$ cat src/rtl/seg_pkg.sv
// Shared constants for the common-anode 7-segment display blocks.
// Segment codes are active-low, bit order DP,G,F,E,D,C,B,A.
package seg_pkg;
  localparam int NUM_DIG = 8;
  localparam int DP_BIT  = 7;

  localparam logic [7:0] SEG_0 = 8'hC0, SEG_1 = 8'hF9, SEG_2 = 8'hA4, SEG_3 = 8'hB0;
  localparam logic [7:0] SEG_4 = 8'h99, SEG_5 = 8'h92, SEG_6 = 8'h82, SEG_7 = 8'hF8;
  localparam logic [7:0] SEG_8 = 8'h80, SEG_9 = 8'h90, SEG_A = 8'h88, SEG_B = 8'h83;
  localparam logic [7:0] SEG_C = 8'hC6, SEG_D = 8'hA1, SEG_E = 8'h86, SEG_F = 8'h8E;
  localparam logic [7:0] SEG_BLANK = 8'hFF;

  typedef struct packed {
    logic [NUM_DIG-1:0][3:0] data;
    logic [NUM_DIG-1:0]      dp;
    logic [NUM_DIG-1:0]      en;
    logic                    lz;
  } disp_cfg_t;
endpackage

$ cat src/rtl/hex_to_caseg.sv
// Combinational hex nibble to active-low segment decoder, DP left off.
module hex_to_caseg
  import seg_pkg::*;
(
  input  logic [3:0] nib_i,
  output logic [7:0] seg_o
);
  always_comb begin
    seg_o = SEG_BLANK;
    unique case (nib_i)
      4'h0: seg_o = SEG_0;
      4'h1: seg_o = SEG_1;
      4'h2: seg_o = SEG_2;
      4'h3: seg_o = SEG_3;
      4'h4: seg_o = SEG_4;
      4'h5: seg_o = SEG_5;
      4'h6: seg_o = SEG_6;
      4'h7: seg_o = SEG_7;
      4'h8: seg_o = SEG_8;
      4'h9: seg_o = SEG_9;
      4'hA: seg_o = SEG_A;
      4'hB: seg_o = SEG_B;
      4'hC: seg_o = SEG_C;
      4'hD: seg_o = SEG_D;
      4'hE: seg_o = SEG_E;
      4'hF: seg_o = SEG_F;
    endcase
  end
endmodule

$ cat src/rtl/seg_scan_ctrl.sv
// 8-digit multiplexed display scan scheduler. New content is staged in a
// pending buffer and only swapped in at the DIG_7 -> DIG_0 wrap.
module seg_scan_ctrl
  import seg_pkg::*;
#(
  parameter int DWELL     = 50000,
  parameter int BLANK_CYC = 500,
  parameter int CNT_W     = 16
) (
  input  logic        sclk,
  input  logic        rst,
  input  logic [31:0] load_data,
  input  logic [7:0]  load_dp,
  input  logic [7:0]  load_en,
  input  logic        load_lz,
  input  logic        load_valid,
  output logic        load_ready,
  output logic [7:0]  sel,
  output logic [7:0]  seg,
  output logic        frame_tick
);
  logic [CNT_W-1:0]   cnt_q, cnt_d;
  logic [2:0]         idx_q, idx_d;
  disp_cfg_t          act_q, act_d, pend_q, pend_d, load_cfg;
  logic               pvld_q, pvld_d;
  logic               ready_q, frame_q;
  logic [7:0]         sel_q, sel_d, seg_q, seg_d;
  logic [7:0]         seg_raw, seg_dig;
  logic [NUM_DIG-1:0] zero_hi;
  logic               tick, wrap, accept, blank;

  assign load_cfg = '{data: load_data, dp: load_dp, en: load_en, lz: load_lz};
  assign tick     = (cnt_q == CNT_W'(DWELL - 1));
  assign wrap     = tick && (idx_q == 3'(NUM_DIG - 1));
  assign accept   = load_valid && ready_q;
  assign blank    = (cnt_q < CNT_W'(BLANK_CYC));

  // zero_hi[n]: every nibble from n up to the top digit is zero
  for (genvar n = 0; n < NUM_DIG; n++) begin : g_lz
    assign zero_hi[n] = ((act_q.data >> (4 * n)) == '0);
  end

  hex_to_caseg u_dec (
    .nib_i (act_q.data[idx_q]),
    .seg_o (seg_raw)
  );

  always_comb begin
    cnt_d  = tick ? '0 : cnt_q + CNT_W'(1);
    idx_d  = tick ? idx_q + 3'd1 : idx_q;
    act_d  = act_q;
    pend_d = pend_q;
    pvld_d = pvld_q;
    if (accept) begin
      pend_d = load_cfg;
      pvld_d = 1'b1;
    end
    // A load landing on the wrap edge with nothing staged goes straight live
    if (wrap) begin
      if (pvld_q)      act_d = pend_q;
      else if (accept) act_d = load_cfg;
      pvld_d = 1'b0;
    end
  end

  always_comb begin
    seg_dig = seg_raw;
    if (!act_q.en[idx_q] || (act_q.lz && idx_q != 3'd0 && zero_hi[idx_q]))
      seg_dig = SEG_BLANK;
    if (act_q.en[idx_q] && act_q.dp[idx_q])
      seg_dig[DP_BIT] = 1'b0;
    sel_d = blank ? '0 : (NUM_DIG'(1) << idx_q);
    seg_d = blank ? SEG_BLANK : seg_dig;
  end

  always_ff @(posedge sclk) begin
    if (rst) begin
      cnt_q   <= '0;
      idx_q   <= '0;
      act_q   <= '0;
      pend_q  <= '0;
      pvld_q  <= 1'b0;
      ready_q <= 1'b1;
      frame_q <= 1'b0;
      sel_q   <= '0;
      seg_q   <= SEG_BLANK;
    end else begin
      cnt_q   <= cnt_d;
      idx_q   <= idx_d;
      act_q   <= act_d;
      pend_q  <= pend_d;
      pvld_q  <= pvld_d;
      ready_q <= !pvld_d;
      frame_q <= wrap;
      sel_q   <= sel_d;
      seg_q   <= seg_d;
    end
  end

  assign load_ready = ready_q;
  assign frame_tick = frame_q;
  assign sel        = sel_q;
  assign seg        = seg_q;
endmodule

$ cat config.mk
export PLATFORM = asap7
export DESIGN_NAME = seg_scan_ctrl
export DESIGN_NICKNAME = d
export VERILOG_FILES = /design/src/rtl/seg_pkg.sv /design/src/rtl/hex_to_caseg.sv /design/src/rtl/seg_scan_ctrl.sv
export SDC_FILE = /design/constraint.sdc
export NUM_CORES = 1
export LEC_CHECK = 0
export BUFFER_PORTS_ARGS = -buffer_cell BUFx3_ASAP7_75t_R
export CAP_MARGIN = 20
export CELL_PAD_IN_SITES_DETAIL_PLACEMENT = 1
export CELL_PAD_IN_SITES_GLOBAL_PLACEMENT = 2
export CORE_ASPECT_RATIO = 1.4
export CORE_MARGIN = 2.5
export CORE_UTILIZATION = 35
export CORNER = BC
export CTS_CLUSTER_DIAMETER = 10
export CTS_CLUSTER_SIZE = 28
export DETAILED_ROUTE_END_ITERATION = 8
export MAX_ROUTING_LAYER = M5
export PLACE_DENSITY = 0.86
export SETUP_SLACK_MARGIN = 2.0
export SLEW_MARGIN = 20
export SYNTH_ARGS = -nofsm -noshare
export SYNTH_HDL_FRONTEND = slang
export SYNTH_SLANG_ARGS = --single-unit
$ cat constraint.sdc
# times in ps, capacitances in fF
create_clock -name sclk -period 260 [get_ports sclk]
set_clock_uncertainty 15 [all_clocks]
set_input_delay 13 -clock sclk [delete_from_list [all_inputs] [get_ports sclk]]
set_output_delay 13 -clock sclk [all_outputs]
set_load 3 [all_outputs]
==> results.json, run 1 <==
{
  "outcome": "complete, no violations",
  "drive_gt1_frac": 0.489,
  "fp.dieH_um": 24.7,
  "hold_violations": 0,
  "dp_slack_ps": 6.88,
  "critPathCaptureType": "register",
  "timing.rr.start": "cnt_q[3]",
  "wl_m2_um": 960,
  "max-vdd-ir-drop_v": 0.00552,
  "design.core.area_um2": 273,
  "arrival_ps": 299,
  "worst_pin_slew_ps": 144,
  "ys_warn_count": 1,
  "synthDistinctLibCells": 35,
  "row_count": 72,
  "vias": 7644,
  "fillers": 1820,
  "crit_top_cell": "AND4x2",
  "critical_path_required_ps": 303,
  "dr_wl_m4_um": 140,
  "grt_pass1_wl_mm": 3.81,
  "p_leak_nw": 88.2,
  "place_hpwl_mm": 1.51,
  "syn_nets": 821,
  "ys.flop_type": "DFFHQNx1",
  "worst_slack_ps": 4.05,
  "tns_ps": 0,
  "globalplace.congestion": 0.575,
  "netlist_top_cells_area": "DFFHQNx1 41%, AO21x1 11%, NOR2x1 9.5%",
  "path_clk_slew_ps": 13,
  "viasPerCell": 6.29,
  "start_util": 0.356,
  "syn_inst": 769,
  "io_buffers": 69,
  "grt.total_usage": 0.0800,
  "utilization": 0.475,
  "wl_mm": 2.42,
  "wl_per_cell_um": 2.00,
  "netlist_area_um2": 97.1,
  "fmax_mhz": 3910,
  "pin_count": 70,
  "avgSynthCellArea_um2": 0.126,
  "ys_seq_area_frac": 0.408,
  "layout.cells.non_filler": 1215,
  "cts_tree": "built",
  "drt_iter0_markers": 227,
  "slew_viol_final": 0,
  "path_class": "register to register",
  "fin_nets": 1110,
  "worstReg2RegEnd": "act_q[32]",
  "die_w_um": 19.1,
  "cap_viol_max_count": 0,
  "area_growth_pct": 33.5,
  "max_stage_delay_ps": 40,
  "max_slew_margin": 0.549,
  "clockBufferDepth": 2,
  "yosys.area.top_type": "DFFHQNx1",
  "min_period_ps": 256,
  "clk_latency_ps": 65,
  "slowest_stage": "OR4x2",
  "first_pass_iters": 6,
  "dp_cells": 960,
  "htreeDepth": 4,
  "die_area_um2": 472,
  "grt_overflow": 0,
  "reg2reg_depth": 8,
  "crit_fanout": 45,
  "grt_pass1_vias": 7512,
  "path_cells": "OR4x2 > INVx2 > AND4x2 > AND4x2 > BUFx24 > NOR2x1 > AO21x1 > AND2x2",
  "ant_nets": 0,
  "powerDensity_nw_per_um2": 16100,
  "period_share": 0.984,
  "cts-root-buf": "BUFx4",
  "cp-start-kind": "register",
  "reg2reg_slack_ps": 4,
  "ys_async_sr_fraction": 0,
  "synth_top_area_share": 0.408,
  "grt_max_degree": 61,
  "drc_errors": 0,
  "cp-endpoint": "act_q[32]",
  "numCtsBuffers": 17,
  "rsz0062_at_grt": "yes",
  "synth-seq-cells": 136,
  "critPathLaunch": "cnt_q[3]",
  "setup_viol": 0,
  "route.m3.wl_mm": 1.25,
  "cts.sinks": 136,
  "hold_path.class": "input pin to register",
  "n_antenna_cell": 0,
  "hold_depth": 6
}
[cell usage after synthesis, drive strengths merged (2+ instances only)]
cell and n:
AND2 77, AND3 36, AND4 18, AO21 122, AO22 2, AO221 6
AOI211 3, AOI22 2, AOI221 2, BUF 58, DFFHQN 136, INV 33
NAND2 70, NOR2 105, OA21 2, OA211 56, OAI21 5, OR2 7
OR3 11, OR4 8, XNOR2 4
[power by group]
part	internal [mW]	switching (mW)	leakage (nW)	total, mW
Sequential	0.822	0.0239	21.9	0.846
Clock	0.606	0.366	5.82	0.972
Combinational	0.153	0.112	60.5	0.264
[placed cells by master (no fill, tap or decap), types with 9 or more instances in the layout]
cell type / Yosys / routed
AND2x2: 76 / 76
BUFx6f: 1 / 9
BUFx2: 48 / 222
NAND2x1: 70 / 68
AND4x1: 18 / 16
NOR2x1: 105 / 104
INVx1: 32 / 31
AO21x1: 122 / 122
BUFx10: 0 / 16
DFFHQNx1: 136 / 135
OA211x2: 56 / 56
BUFx3: 9 / 97
AND3x1: 36 / 36
[kinds of logic after synthesis]
logic type,share of synthesized area
adders and majority gates,0.00135
and+or+nand+nor,0.307
DFF,0.408
buffers and inverters,0.0606
xor gates and xnor gates,0.00840
AOI/OAI and AO/OA,0.215
[area by class of cell]
class | count | area, um^2 | area share
multi-input combinational | 542 | 51.8 | 0.400
sequential | 136 | 39.7 | 0.306
timing repair buffer | 328 | 26.3 | 0.203
clock buffer | 24 | 5.34 | 0.0412
tap | 144 | 4.20 | 0.0324
inverter | 33 | 1.47 | 0.0114
clock inverter | 8 | 0.816 | 0.00630
[worst max-delay path, delay by kind of cell, from the launching register on]
| kind | cells | cell delay [ps] |
|---|---|---|
| AND/OR/NAND/NOR | 5 | 128 |
| flip-flops | 1 | 38 |
| buffers and inverters | 2 | 32 |
| AO/OA/AOI/OAI | 1 | 17 |
[metal layers]
layer,GRT usage,share of wire
M2,0.129,0.40
M3,0.130,0.51
M4,0.0206,0.058
M5,0.0176,0.031
M6,-,0
M7,-,0
[what timing repair did]
item / in CTS / in global routing
setup buffers: 0 / 2
hold buffers: 199 / 22
endpoints found under the setup margin: 0 / 19
resized for setup: 0 / 2
hold endpoints to repair: 127 / 43
[sequential cells by signal, summed over array words and instances (netlist names), 3 cells and up]
| register | count |
|---|---|
| idx_q | 3 |
| cnt_q | 16 |
| pend_q | 49 |
| sel | 8 |
| act_q | 49 |
| seg | 8 |
[metrics by stage]
| stage | hold WS [ps] | power (mW) | area, um^2 |
|---|---|---|---|
| 2_1_floorplan | -5.60 | 1.00 | 97.3 |
| 3_3_place_gp | 11.3 | 1.04 | 107 |
| 3_5_place_dp | 11.4 | 1.05 | 107 |
| 4_1_cts | -19.3 | 2.08 | 128 |
| 5_1_grt | 0.0328 | 2.13 | 130 |
| 6_report | 3.18 | 2.08 | 130 |
[how the worst min path moves through the flow]
stage / start / end / slack, ps
after floorplan: rst / frame_tick / -6
after global placement: rst / frame_tick / 11
after detailed placement: rst / frame_tick / 11
after CTS: load_valid / load_ready / -19
after global routing: load_data[4] / pend_q[21] / 0.03
final: load_data[10] / pend_q[27] / 3
(Power assumes the default switching activity.)
==> run 2: changes to the inputs <==
--- a/config.mk
+++ b/config.mk
@@ -5,19 +5,19 @@
 export SDC_FILE = /design/constraint.sdc
 export NUM_CORES = 1
 export LEC_CHECK = 0
+export ABC_AREA = 1
 export BUFFER_PORTS_ARGS = -buffer_cell BUFx3_ASAP7_75t_R
 export CAP_MARGIN = 20
 export CELL_PAD_IN_SITES_DETAIL_PLACEMENT = 1
 export CELL_PAD_IN_SITES_GLOBAL_PLACEMENT = 2
 export CORE_ASPECT_RATIO = 1.4
-export CORE_MARGIN = 2.5
-export CORE_UTILIZATION = 35
+export CORE_UTILIZATION = 36
 export CORNER = BC
 export CTS_CLUSTER_DIAMETER = 10
 export CTS_CLUSTER_SIZE = 28
 export DETAILED_ROUTE_END_ITERATION = 8
 export MAX_ROUTING_LAYER = M5
-export PLACE_DENSITY = 0.86
+export PLACE_DENSITY = 0.87
 export SETUP_SLACK_MARGIN = 2.0
 export SLEW_MARGIN = 20
 export SYNTH_ARGS = -nofsm -noshare
==> run 2 against run 1 <==
Final cell count grew 7.5%. Critical path depth is the same. Area after synthesis grew 15%. Critical endpoint is now act_q[31].
==> results.json, run 2 <==
{
  "rsz0062_at_grt": "yes",
  "fmax_mhz": 4000,
  "ys.flop_type": "DFFHQNx1",
  "ys_async_sr_fraction": 0,
  "fillers": 1980,
  "ys_warn_count": 1,
  "drive_gt1_frac": 0.401,
  "grt_pass1_wl_mm": 4.04,
  "hold_violations": 0,
  "ant_nets": 0,
  "reg_top3": "act_q (49), pend_q (49), cnt_q (16)",
  "layout_common_cells": "235 x BUFx2, 135 x DFFHQNx1, 108 x AO21x1",
  "clk_latency_ps": 66,
  "dp_slack_ps": 25.7,
  "p_sw_uw": 499,
  "first_pass_iters": 4,
  "synth_top_area_share": 0.356,
  "cap_viol_max_count": 0,
  "synth_common_cells": "136 x DFFHQNx1, 108 x AO21x1, 96 x NAND2x1, 96 x NOR2x1, 74 x AOI21x1",
  "n_antenna_cell": 0,
  "globalplace.congestion": 0.594,
  "cp-start-kind": "register",
  "critPathCaptureType": "register",
  "power.total_mw": 2.00,
  "place_hpwl_mm": 1.53,
  "row_count": 76,
  "top_layer_used": "M5",
  "wl_per_cell_um": 1.92,
  "max_stage_delay_ps": 51,
  "critical_path_required_ps": 292,
  "final_common_cell": "BUFx2",
  "slowest_stage": "DFFHQNx1",
  "drt_iter0_markers": 155,
  "comb_power_share": 0.152,
  "grt.total_usage": 0.105,
  "yosysMostFrequentCell": "DFFHQNx1",
  "pin_count": 70,
  "route.m3.wl_mm": 1.38,
  "cts.sinks": 136,
  "worst_pin_slew_ps": 148,
  "area_growth_pct": 26.3,
  "start_util": 0.366,
  "vias": 8236,
  "wl_mm": 2.51,
  "powerDensity_nw_per_um2": 14200,
  "tns_ps": 0,
  "grt_pass1_vias": 8336,
  "drc_errors": 0,
  "synthDistinctLibCells": 33,
  "worst_slack_ps": 10.1,
  "max_slew_margin": 0.537,
  "crit_fanout": 41,
  "postCtsSetupRepairBufs": 0,
  "numCtsBuffers": 17,
  "final_area_um2": 141,
  "dr_wl_m4_um": 99,
  "synth-seq-cells": 136,
  "grt_overflow": 0,
  "htreeDepth": 4,
  "slew_viol_final": 0,
  "grt_max_degree": 54,
  "wl_m2_um": 974,
  "max-vdd-ir-drop_v": 0.00524,
  "clockBufferDepth": 2,
  "die_area_um2": 385,
  "viasPerCell": 6.31,
  "internal_power_mw": 1.50,
  "avgSynthCellArea_um2": 0.130,
  "pwr-share-clk": 0.425,
  "min_period_ps": 250,
  "path_clk_slew_ps": 11,
  "detailed_place.area_um2": 119,
  "period_share": 0.961,
  "cts_tree": "built",
  "yosys.area.top_type": "DFFHQNx1",
  "outcome": "complete, no violations",
  "io_buffers": 69,
  "design.core.area_um2": 305,
  "utilization": 0.462,
  "hold_path.class": "input pin to register",
  "p_leak_nw": 88.5,
  "fp.dieH_um": 22.8,
  "netlist_top_cells_area": "DFFHQNx1 36%, AO21x1 8.5%, NAND3x1 7.8%",
  "netlist_area_um2": 112,
  "path_class": "register to register",
  "die_w_um": 16.9,
  "arrival_ps": 282,
  "switching_share": 0.249,
  "fin_nets": 1194,
  "ys_seq_area_frac": 0.356,
  "path_cells": "NOR2x2 > INVx2 > NOR2x1 > NAND3x1 > NOR3x2 > BUFx6f > AO21x1 > AOI21x1",
  "syn_nets": 913,
  "cts-root-buf": "BUFx4",
  "setup_viol": 0,
  "seqPwrFrac": 0.423,
  "syn_inst": 861
}
==> run 2: final cells by class <==
cell class / count / area [um^2] / area share
repair buffers: 325 / 25.6 / 0.182
clock buffers: 27 / 4.96 / 0.0352
flip-flops and latches: 136 / 39.7 / 0.282
inverters: 73 / 3.47 / 0.0246
multi-input cells: 589 / 62.4 / 0.443
well taps: 152 / 4.43 / 0.0315
clock inverters: 4 / 0.321 / 0.00228
==> run 2: kinds of logic (layout without fill, tap and decap cells) <==
family,after synthesis,in the layout,synth area share
xor gates and xnor gates,6,6,0.00863
and+or+nand+nor,315,315,0.297
DFF,136,136,0.356
buffers and inverters,136,429,0.0852
AOI/OAI and AO/OA,268,268,0.254
==> run 2: worst max-delay path: cells and delay by family (launching register included) <==
kind | cells | cell delay, ps
AO/OA/AOI/OAI | 2 | 40
buffers and inverters | 2 | 32
flip-flops | 1 | 51
AND/OR/NAND/NOR | 4 | 69
==> run 2: worst paths after layout <==
kind | from | end | slack [ps] | depth (start not counted)
setup reg to reg | cnt_q[8] | act_q[31] | 10 | 8
hold / removal | load_data[18] | pend_q[35] | 4 | 6
setup / recovery | cnt_q[8] | act_q[31] | 10 | 8
hold reg to reg | cnt_q[2] | cnt_q[2] | 31 | 2
==> run 2: what timing repair did <==
action                                  CTS  global route
gates resized for setup                   0             2
endpoints found under the hold margin   117            32
endpoints found under the setup margin    0             9
hold buffers                            216            16
==> run 2: power by group through the flow <==
stage	registers [mW]	logic, mW	clock network [mW]
final	0.847	0.304	0.851
after global placement	0.869	0.213	0
after CTS	0.847	0.291	0.862
after floorplan	0.867	0.177	0
after global routing	0.848	0.317	0.888
after detailed placement	0.870	0.215	0
==> run 2: metrics by stage <==
step,hold WS (ps),instances
2_1_floorplan,9.08,861
3_3_place_gp,20.3,1043
3_5_place_dp,20.4,1043
4_1_cts,-12.3,1290
5_1_grt,0.276,1306
6_report,3.79,1306
==> run 2: metal layers <==
layer	vias up	GRT usage
M5	0	0.0238
M7	-	-
M3	241	0.178
M1	3437	-
M2	4505	0.167
M4	53	0.0194
M6	0	-
